Note: the PDK is modified. The flow below ran on IHP SG13G2 with a modified .lib file, in which the cells' delays, pin capacitances and power were randomly rescaled. The results are therefore not those of the original IHP SG13G2. The other PDK files (.lef, .gds, wire RC) are unchanged.

## src/rtl/sprite_line_scheduler.sv

```systemverilog
// Sprite line scheduler: clears one line-RAM bank, scans the sprite table for
// entries that cover the target row, then fetches each hit's 8 columns from
// the sprite ROM and writes the opaque pixels into the bank. The scheduler is
// the only writer of the line RAM.
module sprite_line_scheduler #(
  parameter int NUM_SPRITES  = 8,
  parameter int IDX_W        = 3,
  parameter int MAX_PER_LINE = 4
) (
  input  logic             i_Clk,
  input  logic             i_Rst_n,
  input  logic             line_start,
  input  logic [9:0]       tgt_row,
  input  logic             bank,
  input  logic             cfg_we,
  input  logic [IDX_W+1:0] cfg_addr,
  input  logic [11:0]      cfg_wdata,
  output logic [5:0]       rom_sprite,
  output logic [2:0]       rom_row,
  output logic [2:0]       rom_col,
  input  logic [1:0]       rom_pixel,
  output logic             lb_we,
  output logic [10:0]      lb_addr,
  output logic [1:0]       lb_wdata,
  output logic             busy,
  output logic             done,
  output logic             overflow,
  output logic             overrun
);

  localparam int HL_W  = (MAX_PER_LINE > 1) ? $clog2(MAX_PER_LINE) : 1;
  localparam int CNT_W = $clog2(MAX_PER_LINE + 1);

  typedef enum logic [2:0] {
    S_IDLE,
    S_CLEAR,
    S_SCAN,
    S_DRAW,
    S_DONE
  } state_t;

  state_t state, state_d;

  // Sprite table. Only x[8:1] is ever used (2x horizontal scale onto a
  // 256-pixel line), so only those bits of x are stored.
  logic [7:0] tbl_x8  [NUM_SPRITES];
  logic [9:0] tbl_y   [NUM_SPRITES];
  logic [5:0] tbl_num [NUM_SPRITES];
  logic       tbl_en  [NUM_SPRITES];

  // Hit list built during SCAN and consumed back-to-front during DRAW.
  logic [5:0] hl_num [MAX_PER_LINE];
  logic [2:0] hl_row [MAX_PER_LINE];
  logic [7:0] hl_x   [MAX_PER_LINE];
  logic [CNT_W-1:0] hl_cnt;
  logic [HL_W-1:0]  draw_idx;

  logic [7:0] cnt;
  logic [9:0] row_q;
  logic       bank_q;
  logic       overflow_q;

  logic [IDX_W-1:0] scan_idx;
  logic [IDX_W-1:0] cfg_idx;
  logic [1:0]       cfg_field;
  logic [9:0]       dy;
  logic             hit;
  logic             take;
  logic             scan_last;
  logic [CNT_W-1:0] cnt_after;
  logic [7:0]       draw_x;
  logic             unused_bits;

  assign cfg_idx   = cfg_addr[IDX_W+1:2];
  assign cfg_field = cfg_addr[1:0];

  // Hit test for the entry under scan; dy wraps mod 1024 so sprites near the
  // bottom of the frame also cover the first rows.
  assign scan_idx  = cnt[IDX_W-1:0];
  assign dy        = row_q - tbl_y[scan_idx];
  assign hit       = tbl_en[scan_idx] && (dy[9:4] == 6'd0);
  assign take      = hit && (hl_cnt < CNT_W'(MAX_PER_LINE));
  assign cnt_after = hl_cnt + CNT_W'(take);
  assign scan_last = (cnt == 8'(NUM_SPRITES - 1));
  assign draw_x    = hl_x[draw_idx] + (cnt - 8'd1);
  assign overflow  = overflow_q;

  assign unused_bits = ^{cfg_wdata[11:10], dy[0]};

  // State register.
  always_ff @(posedge i_Clk or negedge i_Rst_n) begin
    if (!i_Rst_n) state <= S_IDLE;
    else          state <= state_d;
  end

  // Next-state and output decode.
  always_comb begin
    // NOTE: every output gets a default first so no path leaves it unassigned
    // and no latch is inferred.
    state_d    = state;
    busy       = (state != S_IDLE);
    done       = 1'b0;
    overrun    = line_start && (state != S_IDLE);
    lb_we      = 1'b0;
    lb_addr    = '0;
    lb_wdata   = '0;
    rom_sprite = '0;
    rom_row    = '0;
    rom_col    = '0;
    unique case (state)
      S_IDLE: begin
        if (line_start) state_d = S_CLEAR;
      end
      S_CLEAR: begin
        lb_we   = 1'b1;
        lb_addr = {2'b00, bank_q, cnt};
        if (cnt == 8'd255) state_d = S_SCAN;
      end
      S_SCAN: begin
        if (scan_last) state_d = (cnt_after == '0) ? S_DONE : S_DRAW;
      end
      S_DRAW: begin
        rom_sprite = hl_num[draw_idx];
        rom_row    = hl_row[draw_idx];
        if (cnt != 8'd8) rom_col = cnt[2:0];
        // Pixel for column cnt-1 returns from the ROM this cycle.
        if (cnt != 8'd0) begin
          lb_we    = (rom_pixel != 2'b00);
          lb_addr  = {2'b00, bank_q, draw_x};
          lb_wdata = rom_pixel;
        end
        if (cnt == 8'd8 && draw_idx == '0) state_d = S_DONE;
      end
      S_DONE: begin
        done    = 1'b1;
        state_d = S_IDLE;
      end
      default: state_d = S_IDLE;
    endcase
  end

  // Sprite table: CPU writes land the cycle after cfg_we in any state.
  always_ff @(posedge i_Clk or negedge i_Rst_n) begin
    if (!i_Rst_n) begin
      for (int i = 0; i < NUM_SPRITES; i++) begin
        tbl_x8[i]  <= '0;
        tbl_y[i]   <= '0;
        tbl_num[i] <= '0;
        tbl_en[i]  <= 1'b0;
      end
    end else if (cfg_we) begin
      // NOTE: sequential state uses non-blocking assignments so every reader
      // in this cycle (including the scan) sees the pre-write value.
      unique case (cfg_field)
        2'd0: tbl_x8[cfg_idx] <= cfg_wdata[8:1];
        2'd1: tbl_y[cfg_idx]  <= cfg_wdata[9:0];
        2'd2: begin
          tbl_en[cfg_idx]  <= cfg_wdata[6];
          tbl_num[cfg_idx] <= cfg_wdata[5:0];
        end
        default: ;
      endcase
    end
  end

  // Sequencing counter, line latches, overflow flag and hit-list pointers.
  always_ff @(posedge i_Clk or negedge i_Rst_n) begin
    if (!i_Rst_n) begin
      cnt        <= '0;
      row_q      <= '0;
      bank_q     <= 1'b0;
      overflow_q <= 1'b0;
      hl_cnt     <= '0;
      draw_idx   <= '0;
    end else begin
      unique case (state)
        S_IDLE: begin
          cnt <= '0;
          if (line_start) begin
            row_q      <= tgt_row;
            bank_q     <= bank;
            overflow_q <= 1'b0;
            hl_cnt     <= '0;
          end
        end
        S_CLEAR: cnt <= cnt + 8'd1;
        S_SCAN: begin
          cnt <= scan_last ? 8'd0 : cnt + 8'd1;
          if (take)         hl_cnt     <= hl_cnt + CNT_W'(1);
          if (hit && !take) overflow_q <= 1'b1;
          // Drawing starts from the last hit so entry 0 is painted on top.
          if (scan_last)    draw_idx   <= HL_W'(cnt_after - CNT_W'(1));
        end
        S_DRAW: begin
          if (cnt == 8'd8) begin
            cnt <= '0;
            if (draw_idx != '0) draw_idx <= draw_idx - HL_W'(1);
          end else begin
            cnt <= cnt + 8'd1;
          end
        end
        default: cnt <= '0;
      endcase
    end
  end

  // Hit-list payload.
  always_ff @(posedge i_Clk) begin
    // NOTE: the payload is not reset; hl_cnt alone decides which slots are
    // valid, and it is reset.
    if (state == S_SCAN && take) begin
      hl_num[hl_cnt[HL_W-1:0]] <= tbl_num[scan_idx];
      hl_row[hl_cnt[HL_W-1:0]] <= dy[3:1];
      hl_x[hl_cnt[HL_W-1:0]]   <= tbl_x8[scan_idx];
    end
  end

endmodule

```

## config.mk

```make
export PLATFORM = ihp-sg13g2
export DESIGN_NAME = sprite_line_scheduler
export DESIGN_NICKNAME = d
export VERILOG_FILES = /design/src/rtl/sprite_line_scheduler.sv
export SDC_FILE = /design/constraint.sdc
export NUM_CORES = 1
export LEC_CHECK = 0
export ABC_AREA = 1
export BUFFER_PORTS_ARGS = -buffer_cell sg13g2_buf_2
export CAP_MARGIN = 40
export CORE_UTILIZATION = 50
export CTS_BUF_LIST = sg13g2_buf_4 sg13g2_buf_8 sg13g2_buf_16
export CTS_CLUSTER_SIZE = 6
export DETAILED_ROUTE_END_ITERATION = 8
export LIB_FILES = /design/modified/sg13g2_stdcell_typ_1p20V_25C.lib
export PLACE_DENSITY = 0.74
export SYNTH_ARGS = -nofsm -noshare
export SYNTH_HDL_FRONTEND = slang
export SYNTH_SLANG_ARGS = --single-unit
```

## constraint.sdc

```tcl
create_clock -name i_Clk -period 1.7 [get_ports i_Clk]
set_input_delay 0.17 -clock i_Clk [delete_from_list [all_inputs] [get_ports i_Clk]]
set_output_delay 0.17 -clock i_Clk [all_outputs]
set_load 0.05 [all_outputs]
```

## ihp-sg13g2_excerpts/config.mk

```make
# From ihp-sg13g2/config.mk (excerpt)
# A value set with ?= is a default, which the design's own settings replace.
export DONT_USE_CELLS += \
sg13g2_lgcp_1 \
sg13g2_sighold \
sg13g2_slgcp_1 \
sg13g2_dfrbp_2
export IO_PLACER_V ?= Metal2
export IO_PLACER_H ?= Metal3
export CORE_MARGIN ?= 17.5
export PLACE_DENSITY ?= 0.65
export MIN_ROUTING_LAYER    ?= Metal2
export MAX_ROUTING_LAYER    ?= Metal5
```

## ihp-sg13g2_excerpts/tech.lef

```lef
# From ihp-sg13g2/lef/sg13g2_tech.lef (excerpt)
LAYER Metal1
  TYPE ROUTING ;
  DIRECTION HORIZONTAL ;
  PITCH 0.42 ;
  WIDTH 0.16 ;
END Metal1
LAYER Metal2
  TYPE ROUTING ;
  DIRECTION VERTICAL ;
  PITCH 0.48 ;
  WIDTH 0.20 ;
END Metal2
LAYER Metal3
  TYPE ROUTING ;
  DIRECTION HORIZONTAL ;
  PITCH 0.42 ;
  WIDTH 0.20 ;
END Metal3
LAYER Metal4
  TYPE ROUTING ;
  DIRECTION VERTICAL ;
  PITCH 0.48 ;
  WIDTH 0.20 ;
END Metal4
LAYER Metal5
  TYPE ROUTING ;
  DIRECTION HORIZONTAL ;
  PITCH 0.42 ;
  WIDTH 0.20 ;
END Metal5
# From ihp-sg13g2/lef/sg13g2_stdcell.lef (excerpt)
SITE CoreSite
  CLASS CORE ;
  SIZE 0.48 BY 3.78 ;
END CoreSite
```

## ihp-sg13g2_excerpts/setRC.tcl

```tcl
# From ihp-sg13g2/setRC.tcl (excerpt)
# Resistance in kohm and capacitance in pF, per um of wire. Final timing uses extracted values instead.
set_layer_rc -layer Metal2 -resistance 2.53519E-03 -capacitance 1.69121E-04
set_layer_rc -layer Metal3 -resistance 1.54329E-03 -capacitance 1.82832E-04
set_layer_rc -layer Metal4 -resistance 6.31424E-04 -capacitance 1.66454E-04
set_layer_rc -layer Metal5 -resistance 6.84051E-04 -capacitance 8.57431E-05
set_wire_rc -signal -resistance 2.07259E-03 -capacitance 1.73072E-04
set_wire_rc -clock -resistance 2.48603E-03 -capacitance 1.44812E-04
```

## ihp-sg13g2_excerpts/modified/cells.lib

```liberty
/* modified .lib (not the original values) */
/* Excerpt of the modified library that the flow read. It holds, for a selection of cell families,
   the type with the most total area after synthesis (run 1). Some cells of the worst setup path
   after layout (run 1) are included. Some of that path's arcs have their delay table, with only the
   index points near the path's slews and loads. The other tables are samples, cut to their first
   index points. Other cells, attributes and tables are omitted. */
/* /design/modified/sg13g2_stdcell_typ_1p20V_25C.lib (modified) */
library (sg13g2_stdcell_typ_1p20V_25C) {
  delay_model : table_lookup;
  capacitive_load_unit (1,pf);
  leakage_power_unit : "1pW";
  time_unit : "1ns";
  voltage_unit : "1V";
  nom_voltage : 1.2;
  power_lut_template (POWER_7x7ds1) {
    variable_1 : input_transition_time;
    variable_2 : total_output_net_capacitance;
  }
  lu_table_template (TIMING_DELAY_7x7ds1) {
    variable_1 : input_net_transition;
    variable_2 : total_output_net_capacitance;
  }
  power_lut_template (passive_POWER_7x1ds1) {
    variable_1 : input_transition_time;
  }
  cell (sg13g2_a21oi_1) {
    area : 9.072;
    cell_leakage_power : 144.241;
    pin (Y) {
      direction : "output";
      function : "!((A1*A2)+B1)";
      internal_power () {
        related_pin : "B1";
        rise_power (POWER_7x7ds1) {
          index_1 ("0.0186, 0.0966");
          index_2 ("0.001, 0.0234");
          values ( \
            "0.00222683, 0.00267113", \
            "0.0021678, 0.00242401" \
          );
        }
      }
    }
    pin (A1) {
      direction : "input";
      capacitance : 0.00250155;
      rise_capacitance : 0.00247831;
      fall_capacitance : 0.00252479;
    }
    pin (A2) {
      direction : "input";
      capacitance : 0.00253108;
      rise_capacitance : 0.00256953;
      fall_capacitance : 0.00249262;
    }
    pin (B1) {
      direction : "input";
      capacitance : 0.00238898;
      rise_capacitance : 0.0024475;
      fall_capacitance : 0.00233047;
    }
  }
  cell (sg13g2_a21oi_2) {
    area : 14.5152;
    pin (Y) {
      direction : "output";
      function : "!((A1*A2)+B1)";
      timing () {
        related_pin : "A1";
        timing_sense : negative_unate;
        timing_type : combinational;
        cell_rise (TIMING_DELAY_7x7ds1) {
          index_1 ("0.0186, 0.0966");
          index_2 ("0.001, 0.0468");
          values ( \
            "0.0332976, 0.139246", \
            "0.0524924, 0.164497" \
          );
        }
      }
    }
    pin (A1) {
      direction : "input";
      capacitance : 0.00482482;
      rise_capacitance : 0.00477923;
      fall_capacitance : 0.00487041;
    }
    pin (A2) {
      direction : "input";
      capacitance : 0.00504663;
      rise_capacitance : 0.00512223;
      fall_capacitance : 0.00497104;
    }
    pin (B1) {
      direction : "input";
      capacitance : 0.00468129;
      rise_capacitance : 0.00479877;
      fall_capacitance : 0.0045638;
    }
  }
  cell (sg13g2_and2_1) {
    area : 9.072;
    cell_leakage_power : 165.132;
    pin (X) {
      direction : "output";
      function : "(A*B)";
      timing () {
        related_pin : "A";
        timing_sense : positive_unate;
        timing_type : combinational;
        cell_rise (TIMING_DELAY_7x7ds1) {
          index_1 ("0.0186, 0.0966");
          index_2 ("0.001, 0.0234");
          values ( \
            "0.0749162, 0.152643", \
            "0.111291, 0.190117" \
          );
        }
      }
    }
    pin (A) {
      direction : "input";
      capacitance : 0.00236458;
      rise_capacitance : 0.00236626;
      fall_capacitance : 0.00236289;
    }
    pin (B) {
      direction : "input";
      capacitance : 0.00235859;
      rise_capacitance : 0.00240823;
      fall_capacitance : 0.00230895;
    }
  }
  cell (sg13g2_buf_1) {
    area : 7.2576;
    cell_leakage_power : 101.492;
    pin (X) {
      direction : "output";
      function : "A";
    }
    pin (A) {
      direction : "input";
      capacitance : 0.00210495;
      rise_capacitance : 0.00213224;
      fall_capacitance : 0.00207767;
    }
  }
  cell (sg13g2_buf_8) {
    area : 23.5872;
    pin (X) {
      direction : "output";
      function : "A";
      timing () {
        related_pin : "A";
        timing_sense : positive_unate;
        timing_type : combinational;
        cell_fall (TIMING_DELAY_7x7ds1) {
          index_1 ("0.0186, 0.0966");
          index_2 ("0.001, 0.1872");
          values ( \
            "0.0542151, 0.110582", \
            "0.0861703, 0.143578" \
          );
        }
      }
    }
    pin (A) {
      direction : "input";
      capacitance : 0.00796618;
      rise_capacitance : 0.00809923;
      fall_capacitance : 0.00783313;
    }
  }
  cell (sg13g2_dfrbpq_1) {
    area : 48.9888;
    cell_leakage_power : 658.566;
    pin (Q) {
      direction : "output";
      function : "IQ";
    }
    pin (CLK) {
      direction : "input";
      capacitance : 0.0025758;
      rise_capacitance : 0.0027615;
      fall_capacitance : 0.00235916;
      internal_power () {
        rise_power (passive_POWER_7x1ds1) {
          index_1 ("0.0186, 0.0966");
          values ( \
            "0.0082851, 0.00799537" \
          );
        }
      }
    }
    pin (D) {
      direction : "input";
      capacitance : 0.00132025;
      rise_capacitance : 0.00131086;
      fall_capacitance : 0.00132964;
    }
    pin (RESET_B) {
      direction : "input";
      capacitance : 0.00473059;
      rise_capacitance : 0.00473983;
      fall_capacitance : 0.00472289;
    }
    ff (IQ,IQN) {
      clear : "RESET_B'";
      clocked_on : "CLK";
      next_state : "D";
    }
  }
  cell (sg13g2_dfrbpq_2) {
    area : 50.8032;
    pin (Q) {
      direction : "output";
      function : "IQ";
      timing () {
        related_pin : "CLK";
        timing_sense : non_unate;
        timing_type : rising_edge;
        cell_fall (TIMING_DELAY_7x7ds1) {
          index_1 ("0.0186, 0.0966");
          index_2 ("0.0468, 0.078");
          values ( \
            "0.167293, 0.192886", \
            "0.194672, 0.220293" \
          );
        }
      }
    }
    pin (CLK) {
      direction : "input";
      capacitance : 0.00258453;
      rise_capacitance : 0.00277054;
      fall_capacitance : 0.00236751;
    }
    pin (D) {
      direction : "input";
      capacitance : 0.00132365;
      rise_capacitance : 0.0013144;
      fall_capacitance : 0.00133291;
    }
    pin (RESET_B) {
      direction : "input";
      capacitance : 0.00477157;
      rise_capacitance : 0.0047812;
      fall_capacitance : 0.00476354;
    }
    ff (IQ,IQN) {
      clear : "RESET_B'";
      clocked_on : "CLK";
      next_state : "D";
    }
  }
  cell (sg13g2_inv_1) {
    area : 5.4432;
    cell_leakage_power : 37.8019;
    pin (Y) {
      direction : "output";
      function : "!(A)";
    }
    pin (A) {
      direction : "input";
      capacitance : 0.00338359;
      rise_capacitance : 0.00344466;
      fall_capacitance : 0.00332254;
    }
  }
  cell (sg13g2_inv_8) {
    area : 18.144;
    pin (Y) {
      direction : "output";
      function : "!(A)";
      timing () {
        related_pin : "A";
        timing_sense : negative_unate;
        timing_type : combinational;
        cell_fall (TIMING_DELAY_7x7ds1) {
          index_1 ("0.0186, 0.0966");
          index_2 ("0.001, 0.1872");
          values ( \
            "0.016734, 0.0759301", \
            "0.032639, 0.12378" \
          );
        }
      }
    }
    pin (A) {
      direction : "input";
      capacitance : 0.0264918;
      rise_capacitance : 0.0269655;
      fall_capacitance : 0.0260182;
    }
  }
  cell (sg13g2_mux2_1) {
    area : 18.144;
    cell_leakage_power : 221.705;
    pin (X) {
      direction : "output";
      function : "(!S*A0)+(S*A1)";
      timing () {
        related_pin : "A0";
        timing_sense : positive_unate;
        timing_type : combinational;
        cell_rise (TIMING_DELAY_7x7ds1) {
          index_1 ("0.0186, 0.0966, 0.174");
          index_2 ("0.001, 0.0234, 0.039");
          values ( \
            "0.0645429, 0.122237, 0.158501", \
            "0.0935559, 0.151521, 0.187865", \
            "0.113299, 0.171994, 0.208454" \
          );
        }
      }
    }
    pin (A0) {
      direction : "input";
      capacitance : 0.00330885;
      rise_capacitance : 0.00335938;
      fall_capacitance : 0.00325832;
    }
    pin (A1) {
      direction : "input";
      capacitance : 0.00343269;
      rise_capacitance : 0.00348301;
      fall_capacitance : 0.00338236;
    }
    pin (S) {
      direction : "input";
      capacitance : 0.00600987;
      rise_capacitance : 0.00606494;
      fall_capacitance : 0.0059548;
    }
  }
  cell (sg13g2_nand2_1) {
    area : 7.2576;
    cell_leakage_power : 50.3723;
    pin (Y) {
      direction : "output";
      function : "!(A*B)";
    }
    pin (A) {
      direction : "input";
      capacitance : 0.00288593;
      rise_capacitance : 0.00292764;
      fall_capacitance : 0.00284422;
    }
    pin (B) {
      direction : "input";
      capacitance : 0.00297812;
      rise_capacitance : 0.00309603;
      fall_capacitance : 0.0028602;
    }
  }
  cell (sg13g2_nand3_1) {
    area : 9.072;
    pin (Y) {
      direction : "output";
      function : "!(A*B*C)";
      timing () {
        related_pin : "A";
        timing_sense : negative_unate;
        timing_type : combinational;
        cell_fall (TIMING_DELAY_7x7ds1) {
          index_1 ("0.0186, 0.0966, 0.174");
          index_2 ("0.001, 0.0234");
          values ( \
            "0.0465654, 0.191058", \
            "0.0735858, 0.230106", \
            "0.0907712, 0.267469" \
          );
        }
      }
    }
    pin (A) {
      direction : "input";
      capacitance : 0.00287977;
      rise_capacitance : 0.00291574;
      fall_capacitance : 0.0028438;
    }
    pin (B) {
      direction : "input";
      capacitance : 0.00300949;
      rise_capacitance : 0.00311491;
      fall_capacitance : 0.00290407;
    }
    pin (C) {
      direction : "input";
      capacitance : 0.00297917;
      rise_capacitance : 0.00310025;
      fall_capacitance : 0.00285809;
    }
  }
  cell (sg13g2_nor2_1) {
    area : 7.2576;
    cell_leakage_power : 92.8743;
    pin (Y) {
      direction : "output";
      function : "!(A+B)";
      internal_power () {
        related_pin : "B";
        rise_power (POWER_7x7ds1) {
          index_1 ("0.0186, 0.0966, 0.174");
          index_2 ("0.001, 0.0234, 0.039");
          values ( \
            "0.00148145, 0.00175854, 0.0017602", \
            "0.00142613, 0.00159055, 0.00161411", \
            "0.00152832, 0.00157588, 0.00158851" \
          );
        }
      }
    }
    pin (A) {
      direction : "input";
      capacitance : 0.00240214;
      rise_capacitance : 0.00237962;
      fall_capacitance : 0.00242465;
    }
    pin (B) {
      direction : "input";
      capacitance : 0.00230606;
      rise_capacitance : 0.00236429;
      fall_capacitance : 0.00224782;
    }
  }
  cell (sg13g2_nor2b_2) {
    area : 12.7008;
    pin (Y) {
      direction : "output";
      function : "!(A+!B_N)";
      timing () {
        related_pin : "B_N";
        timing_sense : positive_unate;
        timing_type : combinational;
        cell_fall (TIMING_DELAY_7x7ds1) {
          index_1 ("0.0186, 0.0966");
          index_2 ("0.001, 0.0468");
          values ( \
            "0.0462327, 0.0856528", \
            "0.0705144, 0.110627" \
          );
        }
      }
    }
    pin (A) {
      direction : "input";
      capacitance : 0.0044806;
      rise_capacitance : 0.0046041;
      fall_capacitance : 0.00435711;
    }
    pin (B_N) {
      direction : "input";
      capacitance : 0.00211757;
      rise_capacitance : 0.00215277;
      fall_capacitance : 0.00208238;
    }
  }
  cell (sg13g2_o21ai_1) {
    area : 9.072;
    cell_leakage_power : 84.8488;
    pin (Y) {
      direction : "output";
      function : "!((A1+A2)*B1)";
      timing () {
        related_pin : "A1";
        timing_sense : negative_unate;
        timing_type : combinational;
        cell_rise (TIMING_DELAY_7x7ds1) {
          index_1 ("0.0186, 0.0966, 0.174");
          index_2 ("0.001, 0.0234, 0.039");
          values ( \
            "0.0634994, 0.212446, 0.314435", \
            "0.0905809, 0.24323, 0.345488", \
            "0.10819, 0.269577, 0.372209" \
          );
        }
      }
    }
    pin (A1) {
      direction : "input";
      capacitance : 0.00397843;
      rise_capacitance : 0.00408773;
      fall_capacitance : 0.00386913;
    }
    pin (A2) {
      direction : "input";
      capacitance : 0.00394191;
      rise_capacitance : 0.0041625;
      fall_capacitance : 0.00372132;
    }
    pin (B1) {
      direction : "input";
      capacitance : 0.00378736;
      rise_capacitance : 0.00389355;
      fall_capacitance : 0.00368118;
    }
  }
  cell (sg13g2_or3_1) {
    area : 12.7008;
    cell_leakage_power : 107.292;
    pin (X) {
      direction : "output";
      function : "(A+B+C)";
      timing () {
        related_pin : "A";
        timing_sense : positive_unate;
        timing_type : combinational;
        cell_rise (TIMING_DELAY_7x7ds1) {
          index_1 ("0.0186, 0.0966, 0.174");
          index_2 ("0.001, 0.0234, 0.039");
          values ( \
            "0.0568096, 0.116333, 0.154798", \
            "0.092789, 0.15266, 0.191089", \
            "0.11725, 0.178082, 0.216478" \
          );
        }
      }
    }
    pin (A) {
      direction : "input";
      capacitance : 0.00207538;
      rise_capacitance : 0.00208385;
      fall_capacitance : 0.00206693;
    }
    pin (B) {
      direction : "input";
      capacitance : 0.0020221;
      rise_capacitance : 0.0020515;
      fall_capacitance : 0.0019927;
    }
    pin (C) {
      direction : "input";
      capacitance : 0.00192246;
      rise_capacitance : 0.00199951;
      fall_capacitance : 0.00184542;
    }
  }
  cell (sg13g2_tiehi) {
    area : 7.2576;
    cell_leakage_power : 69.0987;
    pin (L_HI) {
      direction : "output";
      function : "1";
    }
  }
  cell (sg13g2_xnor2_1) {
    area : 14.5152;
    cell_leakage_power : 188.924;
    pin (Y) {
      direction : "output";
      function : "!(A^B)";
      timing () {
        related_pin : "A";
        timing_sense : non_unate;
        timing_type : combinational;
        cell_rise (TIMING_DELAY_7x7ds1) {
          index_1 ("0.0186, 0.0966, 0.174");
          index_2 ("0.001, 0.0234");
          values ( \
            "0.0478686, 0.164045", \
            "0.0721053, 0.192353", \
            "0.0871615, 0.216803" \
          );
        }
      }
    }
    pin (A) {
      direction : "input";
      capacitance : 0.00466609;
      rise_capacitance : 0.00469363;
      fall_capacitance : 0.00463854;
    }
    pin (B) {
      direction : "input";
      capacitance : 0.0042233;
      rise_capacitance : 0.00424098;
      fall_capacitance : 0.00420562;
    }
  }
}
```

(results with the modified .lib)
### Yosys cells after proc, flatten, opt, wreduce, memory -nomap -nowiden

Memories as Yosys holds them, arrays and structs flattened.
Index checks and enable logic that the tools add are counted.
W data, S select, Z words.

* bits in registers: 228
* bits in writable memories: 68
* output and inout port bits: 30
* memories kept: 3

* $add $sub $neg: 8
* magnitude comparators: 4
* eq/ne operators: 18
* mux-type cells: 56
* bitwise logic cells: 2
* reduce and logical (&&, ||, !) cells: 27

Memories
* hl_x: depth 4, bits a word 8, read ports 1, clocked after Yosys merged registers in 0, wr ports 1, RTL line 54 `logic [7:0] hl_x [MAX_PER_LINE];`
* hl_num: depth 4, bits a word 6, read ports 1, clocked after Yosys merged registers in 0, wr ports 1, RTL line 52 `logic [5:0] hl_num [MAX_PER_LINE];`
* hl_row: depth 4, bits a word 3, read ports 1, clocked after Yosys merged registers in 0, wr ports 1, RTL line 53 `logic [2:0] hl_row [MAX_PER_LINE];`

Operators with widths (count)
* $bwmux W80: 1
* $bwmux W64: 1
* $bwmux W48: 1
* $mux W8: 5
* $bmux W10 S3: 1
* $demux W10 S3: 1
* $mux W10: 3
* $mux W3: 10
* $bmux W8 S3: 1
* $demux W8 S3: 1
* $mux W6: 4
* $pmux W8 S3: 1
* $bmux W6 S3: 1
* $demux W6 S3: 1
* $pmux W9 S2: 1
* $ne A2 B2 Y1 const B: 8
* $pmux W3 S4: 1
* $mux W2: 5
* $sub A10 B10 Y10: 1
* $mux W1: 9
* $mux W9: 1
* $add A8 B1 Y8 const B: 1
* $add A8 B8 Y8: 1
* $bwmux W8: 1
* 33 further kinds: 54

### Logic depth before layout (Yosys ltp)

Gate-level depths: netlist (run 1).

* depth in word-level cells: 13
* gate-level depth with buffers: 30
* depth with buffers taken out: 29

### Worst setup path after synthesis (run 1)

OpenSTA, ideal clock, no wires.

* path kind: register to output
* start point: reg draw_idx[0]
* end point: out lb_addr[7]
* data arrival time: 1356 ps
* required time: 1530 ps
* setup slack: 174 ps
* stages on the path, launching flop included: 16
* path through: dfrbpq_1 > buf_1 > buf_1 > buf_1 > o21ai_1 > and3_1 > nor2_1 > xor2_1 > nor2b_1 > nor2_1 > nor2b_1 > nor2_1 > xnor2_1 > inv_1 > a22oi_1 > inv_1

* cells in the longest elaborated chain, start to end: 4

RTL lines
* start: declaration: RTL line 56 `logic [HL_W-1:0] draw_idx;`
* start signal: assignment: RTL line 192 `if (scan_last) draw_idx <= HL_W'(cnt_after - CNT_W'(1));`
* start signal: assignment: RTL line 197 `if (draw_idx != '0) draw_idx <= draw_idx - HL_W'(1);`
* $mem_v2 Z4 W8
* $add A8 B8 Y8: RTL line 85 `assign draw_x = hl_x[draw_idx] + (cnt - 8'd1);`
* $mux W9: RTL line 127 `if (cnt != 8'd0) begin`
* $pmux W9 S2: RTL line 110 `unique case (state)`
* end: declaration: RTL line 23 `output logic [10:0] lb_addr,`

Every way passes these cells.

### Final worst setup path (run 1)

* start point: reg cnt[0]
* end point: mem hl_num[0][0]

* cells in the longest elaborated chain, start to end: 11
* elaborated cells on any way between the ends: 17

RTL lines
* start: declaration: RTL line 58 `logic [7:0] cnt;`
* start signal: assignment: RTL line 186 `S_CLEAR: cnt <= cnt + 8'd1;`
* start signal: assignment: RTL line 188 `cnt <= scan_last ? 8'd0 : cnt + 8'd1;`
* start signal: assignment: RTL line 199 `cnt <= cnt + 8'd1;`
* $not A3 Y4 (implied by the code) *: RTL line 80, 81, 212
* $bmux W10 S3: RTL line 80 `assign dy = row_q - tbl_y[scan_idx];`
* $mux W10 (implied by the code) (2 in a row): RTL line 80
* $sub A10 B10 Y10: RTL line 80
* $logic_not A6 Y1: RTL line 81 `assign hit = tbl_en[scan_idx] && (dy[9:4] == 6'd0);`
* $logic_and A1 B1 Y1: RTL line 81
* $logic_and A1 B1 Y1: RTL line 82 `assign take = hit && (hl_cnt < CNT_W'(MAX_PER_LINE));`
* $logic_and A1 B1 Y1: RTL line 211 `if (state == S_SCAN && take) begin`
* $mux W1: RTL line 211
* $mux W1 (implied by the code): RTL line 212 `hl_num[hl_cnt[HL_W-1:0]] <= tbl_num[scan_idx];`
* end: declaration: RTL line 52

Mark *: on every way between the ends. The rest lies on a longest branch, timed or not. The select of a mux whose other input is x is not followed.

### Cells and area after synthesis (run 1), for the excerpt's cell types

Instances and area
* dfrbpq_1: count 296, area 14500.7 µm²
* nor2_1: count 404, area 2932.1 µm²
* a21oi_1: count 220, area 1995.8 µm²
* inv_1: count 229, area 1246.5 µm²
* buf_1: count 92, area 667.7 µm²
* nand2_1: count 52, area 377.4 µm²
* mux2_1: count 19, area 344.7 µm²
* buf_8: count 12, area 283.0 µm²
* xnor2_1: count 14, area 203.2 µm²
* o21ai_1: count 19, area 172.4 µm²
* a21oi_2: count 10, area 145.2 µm²
* and2_1: count 11, area 99.8 µm²
* inv_8: count 4, area 72.6 µm²
* nor2b_2: count 3, area 38.1 µm²
* nand3_1: count 4, area 36.3 µm²
* or3_1: count 1, area 12.7 µm²
* tiehi: count 1, area 7.3 µm²
* other types (19): count 350, area 4054.7 µm²
* total: count 1741, area 27190.1 µm²

### Slew, load and delay along the final worst setup path (run 1)

Extracted parasitics: loads include the wires, and delays are computed at the effective capacitance, not at the whole load.

* path kind: register to register
* launch clock arrival: 0.2655 ns

Arcs
* dfrbpq_2: pins CLK to Q, edges rise to fall, wire delay to the input 0.0000 ns, slew at the input 0.0202 ns, load capacitance 0.0496 pF, cell delay 0.1697 ns, output arrival 0.4351 ns
* buf_8: pins A to X, edges fall to fall, wire delay to the input 0.0006 ns, slew at the input 0.0621 ns, load capacitance 0.0092 pF, cell delay 0.0745 ns, output arrival 0.5102 ns
* nor2_2: pins A to Y, edges fall to rise, wire delay to the input 0.0001 ns, slew at the input 0.0178 ns, load capacitance 0.0246 pF, cell delay 0.0718 ns, output arrival 0.5821 ns
* buf_8: pins A to X, edges rise to rise, wire delay to the input 0.0004 ns, slew at the input 0.0762 ns, load capacitance 0.0450 pF, cell delay 0.0869 ns, output arrival 0.6694 ns
* inv_8: pins A to Y, edges rise to fall, wire delay to the input 0.0004 ns, slew at the input 0.0315 ns, load capacitance 0.0460 pF, cell delay 0.0346 ns, output arrival 0.7044 ns
* nor2_2: pins A to Y, edges fall to rise, wire delay to the input 0.0008 ns, slew at the input 0.0264 ns, load capacitance 0.0059 pF, cell delay 0.0374 ns, output arrival 0.7425 ns
* nor2_2: pins B to Y, edges rise to fall, wire delay to the input 0.0000 ns, slew at the input 0.0296 ns, load capacitance 0.0049 pF, cell delay 0.0183 ns, output arrival 0.7609 ns
* nor2b_2: pins B_N to Y, edges fall to fall, wire delay to the input 0.0000 ns, slew at the input 0.0196 ns, load capacitance 0.0093 pF, cell delay 0.0537 ns, output arrival 0.8146 ns
* nor3_2: pins B to Y, edges fall to rise, wire delay to the input 0.0001 ns, slew at the input 0.0208 ns, load capacitance 0.0096 pF, cell delay 0.0686 ns, output arrival 0.8833 ns
* inv_1: pins A to Y, edges rise to fall, wire delay to the input 0.0001 ns, slew at the input 0.0624 ns, load capacitance 0.0073 pF, cell delay 0.0523 ns, output arrival 0.9356 ns
* a21oi_2: pins A1 to Y, edges fall to rise, wire delay to the input 0.0001 ns, slew at the input 0.0375 ns, load capacitance 0.0085 pF, cell delay 0.0555 ns, output arrival 0.9912 ns
* nor2b_2: pins A to Y, edges rise to fall, wire delay to the input 0.0001 ns, slew at the input 0.0482 ns, load capacitance 0.0069 pF, cell delay 0.0237 ns, output arrival 1.0150 ns
* [5 not listed]
* nor2_2: pins B to Y, edges rise to fall, wire delay to the input 0.0001 ns, slew at the input 0.0411 ns, load capacitance 0.0053 pF, cell delay 0.0209 ns, output arrival 1.2079 ns
* nor3_2: pins B to Y, edges fall to rise, wire delay to the input 0.0000 ns, slew at the input 0.0167 ns, load capacitance 0.0075 pF, cell delay 0.0613 ns, output arrival 1.2693 ns
* nand2_2: pins B to Y, edges rise to fall, wire delay to the input 0.0000 ns, slew at the input 0.0558 ns, load capacitance 0.0273 pF, cell delay 0.1115 ns, output arrival 1.3808 ns
* nor3_2: pins B to Y, edges fall to rise, wire delay to the input 0.0010 ns, slew at the input 0.0981 ns, load capacitance 0.0144 pF, cell delay 0.0996 ns, output arrival 1.4815 ns
* inv_2: pins A to Y, edges rise to fall, wire delay to the input 0.0002 ns, slew at the input 0.0834 ns, load capacitance 0.0116 pF, cell delay 0.0518 ns, output arrival 1.5336 ns
* nor2_2: pins B to Y, edges fall to rise, wire delay to the input 0.0001 ns, slew at the input 0.0354 ns, load capacitance 0.0087 pF, cell delay 0.0396 ns, output arrival 1.5732 ns
* nand3_1: pins A to Y, edges rise to fall, wire delay to the input 0.0001 ns, slew at the input 0.0386 ns, load capacitance 0.0063 pF, cell delay 0.0882 ns, output arrival 1.6614 ns
* buf_4: pins A to X, edges fall to fall, wire delay to the input 0.0000 ns, slew at the input 0.0865 ns, load capacitance 0.0651 pF, cell delay 0.1187 ns, output arrival 1.7802 ns
* buf_16: pins A to X, edges fall to fall, wire delay to the input 0.0025 ns, slew at the input 0.0563 ns, load capacitance 0.0513 pF, cell delay 0.0769 ns, output arrival 1.8596 ns
* buf_16: pins A to X, edges fall to fall, wire delay to the input 0.0025 ns, slew at the input 0.0227 ns, load capacitance 0.0464 pF, cell delay 0.0628 ns, output arrival 1.9248 ns
* nor2_2: pins B to Y, edges fall to rise, wire delay to the input 0.0009 ns, slew at the input 0.0209 ns, load capacitance 0.0070 pF, cell delay 0.0330 ns, output arrival 1.9587 ns
* a21oi_2: pins B1 to Y, edges rise to fall, wire delay to the input 0.0001 ns, slew at the input 0.0399 ns, load capacitance 0.0032 pF, cell delay 0.0220 ns, output arrival 1.9809 ns

* data arrival time: 1.9809 ns
* required time: 1.8789 ns
* setup slack: -0.1020 ns

(results with the modified .lib)
==> key figures, run 1 <==
Yosys
  • Top post-synthesis cells by area: dfrbpq_1, nor2_1, a21oi_1, a21o_1, inv_1
  • Sequential share of the synthesized area: between 50% and 60%
  • Cell count after synthesis: between 1500 and 2000
  • Post-Synthesis Cell Area: between 0.02 and 0.03 mm²
  • YS warnings: 1
  • Syn Area/Cell: between 15 and 20 µm²
  • Synth top area share: a little over half
  • Synth Register Bits: slightly below 300
  • Post-synth top area cell: dfrbpq_1
  • Netlist cell types: 36

STA
  • Least-Margin Pin Slew: about 0.43 ns
  • Max-fanout violation count: 0
  • Skew final: 0.00664 ns
  • Hold WS: ~0.029 ns
  • Final Setup Violations: 71
  • Final Max Slew Viols: 0
  • RSZ-0062 raised after global routing: yes
  • F_max: around 0.55 GHz
  • Period utilization: 106%
  • Worst slew margin: between 80% and 90%
  • Post-route minimum period: 1.80 ns
  • PnR worst setup slack: -0.102 ns
  • Fin. Hold Viols: 0

Detailed routing
  • DRT iter0 DRCs: 821
  • Routed len/inst: 27.3 µm
  • DRT Pass-1 Iters: 5
  • Final WL: just under 60000 µm
  • Post-route ant nets: 0
  • Metal3 WL: between 20000 and 25000 µm
  • Metal2 wire length: just over 30000 µm
  • Detailed-route via count: between 10000 and 15000
  • DRC: 0
  • Vias per std cell: 6.20
  • WL Metal4: 3180 µm

Place
  • Placer Congestion: roughly 0.47
  • Port Buffers: ~60
  • Post-DP HPWL: ~42000 µm
  • DP Area: ~0.029 mm²
  • Post-Place Worst Slack: -0.108 ns
  • DP Cell Count: 2004

Floorplanning
  • # rows: 61
  • Core Region: around 0.054 mm²
  • Chip width: approximately 270 µm
  • # IOs: 64
  • Initial Util: 50.7%
  • Die Y: 268 µm
  • Die Area: a little over 0.07 mm²
  • N_taps: 0

Layout
  • Diodes inserted: 0
  • Filler cells: around 2600
  • Final Non-Filler Cells: ~2100
  • Layout cell share with drive strength beyond 1: approximately 18%
  • Nets: between 2000 and 2500
  • Layout area overhead: 24.5%
  • Fin area: ~0.034 mm²

Run status
  • Status: finished with violations
  • Failing checks: setup timing

GRT
  • Vias in the first global route: 12900
  • Largest net degree at the start of global routing: 9
  • Total gr overflow: 0
  • Initial antenna violation count: 0
  • Gr usage total: 10.1%
  • First-pass GRT wire length: roughly 87000 µm

Clocking
  • Clock-pin slew on the worst setup and hold paths: 0.02 ns
  • CTS Buf Count: 59
  • Clock Latency Late Sink: about 0.27 ns
  • CTS tree: done
  • Clock Path Buffers: 3
  • CTS Sinks: ~300
  • Root buf cell: buf_8
  • Cts hold-fix bufs: 0
  • H-tree Lvls: 3

Worst hold path
  • Hold/Removal Path Class: in -> reg

Setup path
  • Worst path most repeated cell: nor2_2
  • CP Launch Type: register
  • Worst EP required: approximately 1.9 ns
  • Slowest CP cell: dfrbpq_2
  • Setup CP Type: reg -> reg
  • CP max stage delay: between 0.15 and 0.2 ns
  • Peak fanout along the critical path: 8
  • CP arrival: 1.98 ns
  • Element type at the critical path end: register

Power and ir drop
  • Power density over cell area: approximately 670 mW/mm²
  • Worst VDD drop: 0.0164 V
  • Total power: between 0.02 and 0.025 W
  • P_leak: 1750 nW

Flow run
  • Max_cap viols: 0
kinds of logic (layout without fill, tap and decap cells):
family          after synthesis  count (layout)  share of synthesized area, %
compound gates              450             450                          17.7
xor+xnor                     19              19                          1.01
buf+inv                     355             661                          9.22
flops                       296             296                          53.3
mux                          19              19                          1.27
other cells                   2              70                        0.0534
simple gates                600             600                          17.4
placed cells by master (no fill, tap or decap):
| cell | instances |
|---|---|
| tiehi | 68 |
| and3_1 | 7 |
| nor3_2 | 9 |
| nand2_2 | 7 |
| a221oi_1 | 28 |
| nor3_1 | 43 |
| a22oi_1 | 60 |
| mux2_1 | 19 |
| buf_16 | 71 |
| buf_1 | 225 |
| xnor2_1 | 14 |
| tielo | 2 |
| inv_4 | 4 |
| buf_2 | 75 |
| nand2_1 | 48 |
| a21oi_1 | 169 |
| nor4_1 | 10 |
| inv_2 | 9 |
| nor2b_2 | 10 |
| nor4_2 | 3 |
| dfrbpq_2 | 4 |
| dfrbpq_1 | 292 |
| a21o_1 | 113 |
| inv_8 | 4 |
| buf_8 | 44 |
| buf_4 | 8 |
| or3_1 | 1 |
| inv_1 | 221 |
| nor2b_1 | 24 |
| nor2_1 | 339 |
| o21ai_1 | 19 |
| a21oi_2 | 61 |
| xor2_1 | 5 |
| nand3_1 | 4 |
| and2_1 | 11 |
| nor2_2 | 72 |
| nand2b_1 | 12 |
layout make-up:
class / count / area (µm²) / area share, %
clock buffers: 65 / 2750 / 8.13
clock inverters: 1 / 10.9 / 0.0321
inverters: 237 / 1370 / 4.06
multi-input cells: 1088 / 10800 / 31.8
flip-flops and latches: 296 / 14500 / 42.8
tie cells: 70 / 508 / 1.50
repair buffers: 358 / 3940 / 11.6
sequential cells by signal, indices dropped and copies added, names as in the netlist, 2 cells and up:
signal	flops
tbl_x8	64
hl_row	12
hl_x	32
row_q	10
state	3
tbl_num	48
tbl_y	80
draw_idx	2
hl_num	24
hl_cnt	3
cnt	8
tbl_en	8
path summary, 6_finish.rpt:
kind,depth (start not counted),to,from,slack [ns]
setup reg to reg,28,hl_num[0][0],cnt[0],-0.10
min in group asynchronous,2,tbl_x8[28],i_Rst_n,0.20
setup / recovery,28,hl_num[0][0],cnt[0],-0.10
hold / removal,3,row_q[6],tgt_row[6],0.03
max in group asynchronous,4,tbl_x8[0],i_Rst_n,0.98
hold reg to reg,2,hl_x[1][6],hl_x[1][6],0.20
metal layers:
layer / track usage, % / share of wire, % / vias to the layer above
Metal4: 0.340 / 5.5 / 2
Metal2: 25.4 / 53 / 6103
Metal1: - / - / 6588
Metal3: 15.5 / 42 / 422
Metal5: 0 / 0.023 / -
cells in the mapped netlist:
cell type / count
nor2_1: 404
dfrbpq_1: 296
inv_1: 229
a21oi_1: 220
a21o_1: 113
buf_1: 92
a22oi_1: 60
nand2_1: 52
nor3_1: 49
nor2b_1: 31
a221oi_1: 28
mux2_1: 19
o21ai_1: 19
xnor2_1: 14
buf_8: 12
nand2b_1: 12
and2_1: 11
nor4_1: 11
a21oi_2: 10
and3_1: 7
buf_4: 7
nor2_2: 7
buf_2: 6
xor2_1: 5
inv_8: 4
nand3_1: 4
nand2_2: 3
nor2b_2: 3
nor3_2: 3
inv_2: 2
inv_4: 2
nor4_2: 2
buf_16: 1
or3_1: 1
tiehi: 1
tielo: 1
stage by stage:
step | setup TNS (ns) | util (%)
CTS | -0.205 | 61.4
detailed placement | -3.79 | 54.6
finish | -4.00 | 63.1
floorplan | 0 | -
global placement | -1.58 | 54.6
global route | -13.90 | 63.1
worst max-delay path, delay by kind of cell (launching register included):
kind / cells / cell delay [ns]
flip-flops: 1 / 0.17
AND/OR/NAND/NOR: 18 / 0.90
AO/OA/AOI/OAI: 2 / 0.08
buffers and inverters: 8 / 0.55
repair_timing:
action                                  CTS  global route
endpoints found under the setup margin   72            83
resized for setup                        93           130
pin swaps                                26            28
setup buffers                            36            16
power breakdown:
part           total [W]  switching (W)  internal, W
logic            0.00747        0.00475      0.00272
clock network    0.00657        0.00219      0.00438
registers        0.00868       0.000432      0.00825
No activity file was read; power rests on OpenSTA's default activity.
==> run 2, diff against run 1 <==
Settings changed: BUFFER_PORTS_ARGS -buffer_cell sg13g2_buf_2 to -buffer_cell sg13g2_buf_1.
(results with the modified .lib)
==> key figures, run 2 (synthesized netlist as in run 1, its figures left out) <==
Clocking
  • H-tree Lvls: 3
  • Clock-pin slew on the worst setup and hold paths: 0.02 ns
  • Root buf cell: buf_8
  • CTS tree: done
  • CTS Buf Count: 59
  • CTS Sinks: a little under 300
  • Clock Path Buffers: 3
  • Clock Latency Late Sink: between 0.2 and 0.3 ns

Floorplanning
  • Die Y: ~270 µm
  • Chip width: ~270 µm
  • Initial Util: about half
  • N_taps: 0
  • # IOs: 64
  • Core Region: between 0.05 and 0.06 mm²
  • Die Area: ~0.072 mm²
  • # rows: approximately 60

Setup path
  • CP Cell Sequence: inv_8, nor2_2, buf_1, a22oi_1, nand2_2, nor2_2, a21oi_2, xnor2_1, nor2b_2, nor2_2, xnor2_1, nor3_2, nand2_2, nor3_2, inv_2, nor2_2, nand3_1, buf_4, buf_16, buf_8, nor2_2, a21oi_2
  • CP max stage delay: roughly 0.17 ns
  • R2R setup slack: -0.09 ns
  • CP arrival: 1.98 ns
  • Buf/Inv on CP: 6
  • Element type at the critical path end: register
  • Peak fanout along the critical path: 8
  • Setup CP Type: reg -> reg
  • CP Launch Type: register
  • Crit path max-delay family: simple AND/OR/NAND/NOR gates
  • Slowest CP cell: dfrbpq_2
  • Worst path most repeated cell: nor2_2
  • Worst EP required: ~1.9 ns
  • Reg2reg start: cnt[0]
  • Crit path launch: cnt[0]

Detailed routing
  • Detailed-route via count: about 13000
  • Routed len/inst: between 20 and 30 µm
  • Final WL: approximately 57000 µm
  • DRT Pass-1 Iters: 5
  • Post-route ant nets: 0
  • DRT iter0 DRCs: around 800
  • Vias per std cell: 6.17
  • DRC: 0

Layout
  • Filler cells: approximately 2600
  • Sequential Area: between 0.01 and 0.015 mm²
  • Most frequent cells in the layout: nor2_1, dfrbpq_1, buf_1
  • Most flops, register: tbl_y
  • Regs by FF count: tbl_y (80), tbl_x8 (64), tbl_num (48)
  • Diodes inserted: 0
  • Nets: between 2000 and 2500
  • Largest register FFs: 80
  • Commonest non-fill, non-tap cell in the layout: nor2_1
  • Area of the multi-input gates: around 0.011 mm²
  • Layout area overhead: 22.9%
  • Layout cell share with drive strength beyond 1: between 10% and 20%
  • Final Util: 62.2%

Run status
  • Failing checks: setup timing
  • Status: finished with violations

Place
  • Post-DP HPWL: slightly above 40000 µm
  • Port Buffers: around 60
  • Placer Congestion: about 0.47

GRT
  • Total gr overflow: 0
  • First-pass GRT wire length: 87000 µm
  • Initial antenna violation count: 0
  • Largest net degree at the start of global routing: 9
  • Vias in the first global route: 12800
  • Grt Metal3 use: 15.4%
  • GR Util Metal4: 0.0358%
  • Gr usage total: 10.0%
  • GRT busiest layer: Metal2
  • Metal2 usage: 25.7%

STA
  • Final Max Slew Viols: 0
  • Final Setup Violations: 69
  • F_max: about 0.56 GHz
  • Max-fanout violation count: 0
  • Post-route minimum period: 1.79 ns
  • Period utilization: 105%
  • Least-Margin Pin Slew: between 0.4 and 0.5 ns
  • Worst slew margin: 82.7%
  • Hold WS: about 0.03 ns
  • Fin. Hold Viols: 0
  • PnR worst setup slack: -0.0901 ns
  • RSZ-0062 raised after global routing: yes
  • Skew final: about 0.0096 ns

Flow run
  • Max_cap viols: 0

Power and ir drop
  • Total power: ~0.023 W
  • P_leak: about 1800 nW
  • Worst VDD drop: approximately 0.011 V
  • Power density over cell area: about 680 mW/mm²

Worst hold path
  • Worst hold path startpoint: tgt_row[1]
  • Hold/Removal Path Class: in -> reg
==> run 2: cell types whose count changed in the layout (fill, tap and decap cells not counted), moves of 4 or more <==
cell and delta:
a21oi_1 +18, dlygate4sd3_1 +4, buf_16 -6, nor2_1 +29
a21oi_2 -18, nor2_2 -29, buf_1 +46, buf_2 -47
==> run 2: what timing repair did <==
action                                 CTS  global route
pin swaps                               15            21
gates resized for setup                 45           117
hold buffers                             3             1
setup buffers                           32            26
gates cloned                             0             0
setup endpoints to repair               72            83
endpoints found under the hold margin    3             1
==> run 2: where the power goes <==
group / internal [W] / switching [W] / total, W
Combinational: 0.00269 / 0.00465 / 0.00735
Clock: 0.00438 / 0.00222 / 0.00659
Sequential: 0.00825 / 0.000419 / 0.00866
Total: 0.0153 / 0.00729 / 0.0226
==> run 2: per-layer routing <==
layer | part of all wire [%] | wire length [µm]
Metal4 | 4.5 | 2580
Metal3 | 41 | 23500
Metal5 | 0.046 | 26
Metal2 | 54 | 30700
==> run 2: worst paths after layout <==
kind	depth (start not counted)	end
worst max-delay path	22	hl_num[0][2]
worst min-delay path	3	row_q[1]
worst max register to register	22	hl_num[0][2]
worst min register to register	2	tbl_num[5]
max in group asynchronous	4	hl_cnt[2]
min in group asynchronous	1	tbl_y[5]
==> run 2: area by class of cell <==
type,instances,area share [%]
Multi-Input combinational cell,1088,31.6
Clock inverter,1,0.0326
Inverter,237,4.12
Sequential cell,296,43.4
Tie cell,70,1.52
Clock buffer,65,8.24
Timing Repair Buffer,358,11.0
==> run 2: worst reg2reg max path, stage delays in order, from the launching register on <==
cell      delay (ns)
dfrbpq_2        0.17
inv_8           0.04
nor2_2          0.10
buf_1           0.08
a22oi_1         0.06
nand2_2         0.05
nor2_2          0.02
a21oi_2         0.07
xnor2_1         0.12
nor2b_2         0.10
nor2_2          0.03
xnor2_1         0.09
nor3_2          0.07
nand2_2         0.11
nor3_2          0.10
inv_2           0.05
nor2_2          0.04
nand3_1         0.09
buf_4           0.12
buf_16          0.08
buf_8           0.06
nor2_2          0.04
a21oi_2         0.02
==> run 2: metrics by stage <==
stage / setup WS (ns) / cells / cell area, µm² / setup TNS (ns)
finish: -0.0901 / 2115 / 33400 / -2.56
global route: -0.235 / 2115 / 33400 / -13.28
CTS: -0.0585 / 2100 / 32500 / -0.0839
detailed placement: -0.112 / 1999 / 29300 / -3.25
global placement: -0.0331 / 1999 / 29300 / -0.466
floorplan: 0.174 / 1809 / 27700 / 0
==> run 3, diff against run 2 <==
Settings changed: CORE_UTILIZATION 50 to 25, PLACE_DENSITY 0.74 to 0.45, SKIP_CTS_REPAIR_TIMING set to 1.
(results with the modified .lib)
==> key figures, run 3 (synthesized netlist as in run 1, its figures left out) <==
Run status
  • Status: finished with violations
  • Failing checks: setup timing

Clocking
  • CTS tree: done
  • Clock Latency Late Sink: roughly 0.24 ns
  • H-tree Lvls: 3
  • CTS Buf Count: a little under 60
  • Root buf cell: buf_16
  • CTS Sinks: 296
  • Clock Path Buffers: 3
  • Clock-pin slew on the worst setup and hold paths: ~0.020 ns

GRT
  • Initial antenna violation count: 0
  • Total gr overflow: 0
  • First-pass GRT wire length: 95000 µm
  • Vias in the first global route: 12900
  • Gr usage total: between 6 and 7%
  • Largest net degree at the start of global routing: 9

Detailed routing
  • DRC: 0
  • DRT iter0 DRCs: 542
  • Routed len/inst: 30.5 µm
  • DRT Pass-1 Iters: 4
  • Post-route ant nets: 0
  • Final WL: roughly 64000 µm
  • Detailed-route via count: 12300
  • Vias per std cell: around 5.8

Layout
  • Filler cells: 7050
  • Most frequent cells in the layout: nor2_1, dfrbpq_1, buf_1
  • Regs by FF count: tbl_y (80), tbl_x8 (64), tbl_num (48)
  • Largest register FFs: 80
  • Diodes inserted: 0
  • Layout cell share with drive strength beyond 1: between 10% and 20%
  • Area of the multi-input gates: approximately 0.011 mm²
  • Final Util: 31.7%
  • Most flops, register: tbl_y
  • Sequential Area: between 0.01 and 0.015 mm²
  • Nets: 2137
  • Layout area overhead: 24.7%
  • Commonest non-fill, non-tap cell in the layout: nor2_1

Floorplanning
  • Die Y: roughly 360 µm
  • Initial Util: between 20 and 30%
  • Die Area: around 0.13 mm²
  • # rows: between 80 and 90
  • # IOs: 64
  • N_taps: 0
  • Chip width: about 360 µm
  • Core Region: around 0.11 mm²

Setup path
  • Peak fanout along the critical path: 8
  • Element type at the critical path end: register
  • CP Launch Type: register
  • Worst EP required: around 1.9 ns
  • R2R setup slack: -0.07 ns
  • Reg2reg start: cnt[1]
  • Setup CP Type: reg -> reg
  • Crit path launch: cnt[1]
  • CP arrival: approximately 1.9 ns
  • Worst r2r path cells: 25

Power and ir drop
  • P_leak: 5650 nW
  • Power density over cell area: about 700 mW/mm²
  • Worst VDD drop: around 0.013 V

Flow run
  • Max_cap viols: 0

STA
  • Post-route minimum period: around 1.8 ns
  • Period utilization: 104%
  • PnR worst setup slack: -0.0724 ns
  • Fin. Hold Viols: 0
  • Worst slew margin: between 80% and 90%
  • Final Max Slew Viols: 0
  • Hold WS: 0.0639 ns
  • Skew final: between 0.006 and 0.007 ns
  • Least-Margin Pin Slew: roughly 0.38 ns
  • Final Setup Violations: 67
  • RSZ-0062 raised after global routing: yes
  • Max-fanout violation count: 0
  • F_max: roughly 0.56 GHz

Worst hold path
  • Hold/Removal Path Class: in -> reg
  • Worst hold path startpoint: tgt_row[6]
  • Hold Path Cell Cnt: 3

Place
  • Post-DP HPWL: 48800 µm
  • Port Buffers: roughly 60
  • Placer Congestion: 0.449
==> run 3: cell count changes in the layout (fill, tap and decap cells not counted), moves of 4 or more <==
| cell | before | now |
|---|---|---|
| inv_1 | 219 | 224 |
| buf_1 | 271 | 265 |
| nor2_1 | 368 | 350 |
| inv_2 | 11 | 5 |
| a21oi_2 | 43 | 55 |
| buf_2 | 28 | 24 |
| a21oi_1 | 187 | 175 |
| dlygate4sd3_1 | 4 | 0 |
| buf_8 | 44 | 38 |
| buf_16 | 65 | 80 |
| nor2_2 | 43 | 61 |
==> run 3: power breakdown <==
part | switching, W | internal [W]
registers | 0.000393 | 0.00824
clock network | 0.00240 | 0.00472
logic | 0.00459 | 0.00275
==> run 3: worst max-delay path, cell delays in order, from the launching register on <==
cell,delay (ns)
dfrbpq_2,0.16
inv_4,0.03
nor2_2,0.08
buf_8,0.10
inv_8,0.03
nor2_2,0.03
nor2_1,0.02
nor2b_2,0.05
nor3_2,0.06
inv_1,0.04
a21oi_2,0.06
nor2b_2,0.02
nor2b_2,0.04
nor2b_2,0.02
nor2_2,0.05
nor2_2,0.02
nor2_2,0.04
nor2_1,0.02
nor3_2,0.07
nand2_2,0.12
nor4_2,0.16
buf_1,0.10
nand2_2,0.08
buf_8,0.08
buf_16,0.07
mux2_1,0.11
==> run 3: layout make-up <==
class	count	area share [%]
clock inverters	1	0.0321
tie cells	70	1.50
multi-input cells	1088	31.6
clock buffers	65	8.70
flip-flops and latches	296	42.8
inverters	237	4.07
repair buffers	351	11.4
==> run 3: layer usage <==
layer	vias to the layer above	GRT usage, %	wire (µm)
Metal5	-	0	34
Metal4	2	0	980
Metal3	146	10.4	29000
Metal2	5606	14.8	34200
Metal1	6564	-	-
==> run 3: final timing paths <==
| kind | end |
|---|---|
| max | hl_row[1][1] |
| min | row_q[6] |
| max reg2reg | hl_row[1][1] |
| min reg2reg | hl_x[1][4] |
| max in group asynchronous | cnt[3] |
| min in group asynchronous | tbl_y[27] |
==> run 3: stage by stage <==
step	instances	setup TNS (ns)	total power (W)	setup WS [ns]	cell area, µm²
6_report	2108	-2.78	0.0231	-0.0724	33900
5_1_grt	2108	-14.00	0.0245	-0.232	33900
4_1_cts	2076	-11.61	0.0229	-0.236	32400
3_5_place_dp	2010	-10.30	0.0157	-0.210	29500
3_3_place_gp	2010	-9.15	0.0156	-0.202	29500
2_1_floorplan	1809	0	0.0127	0.174	27700
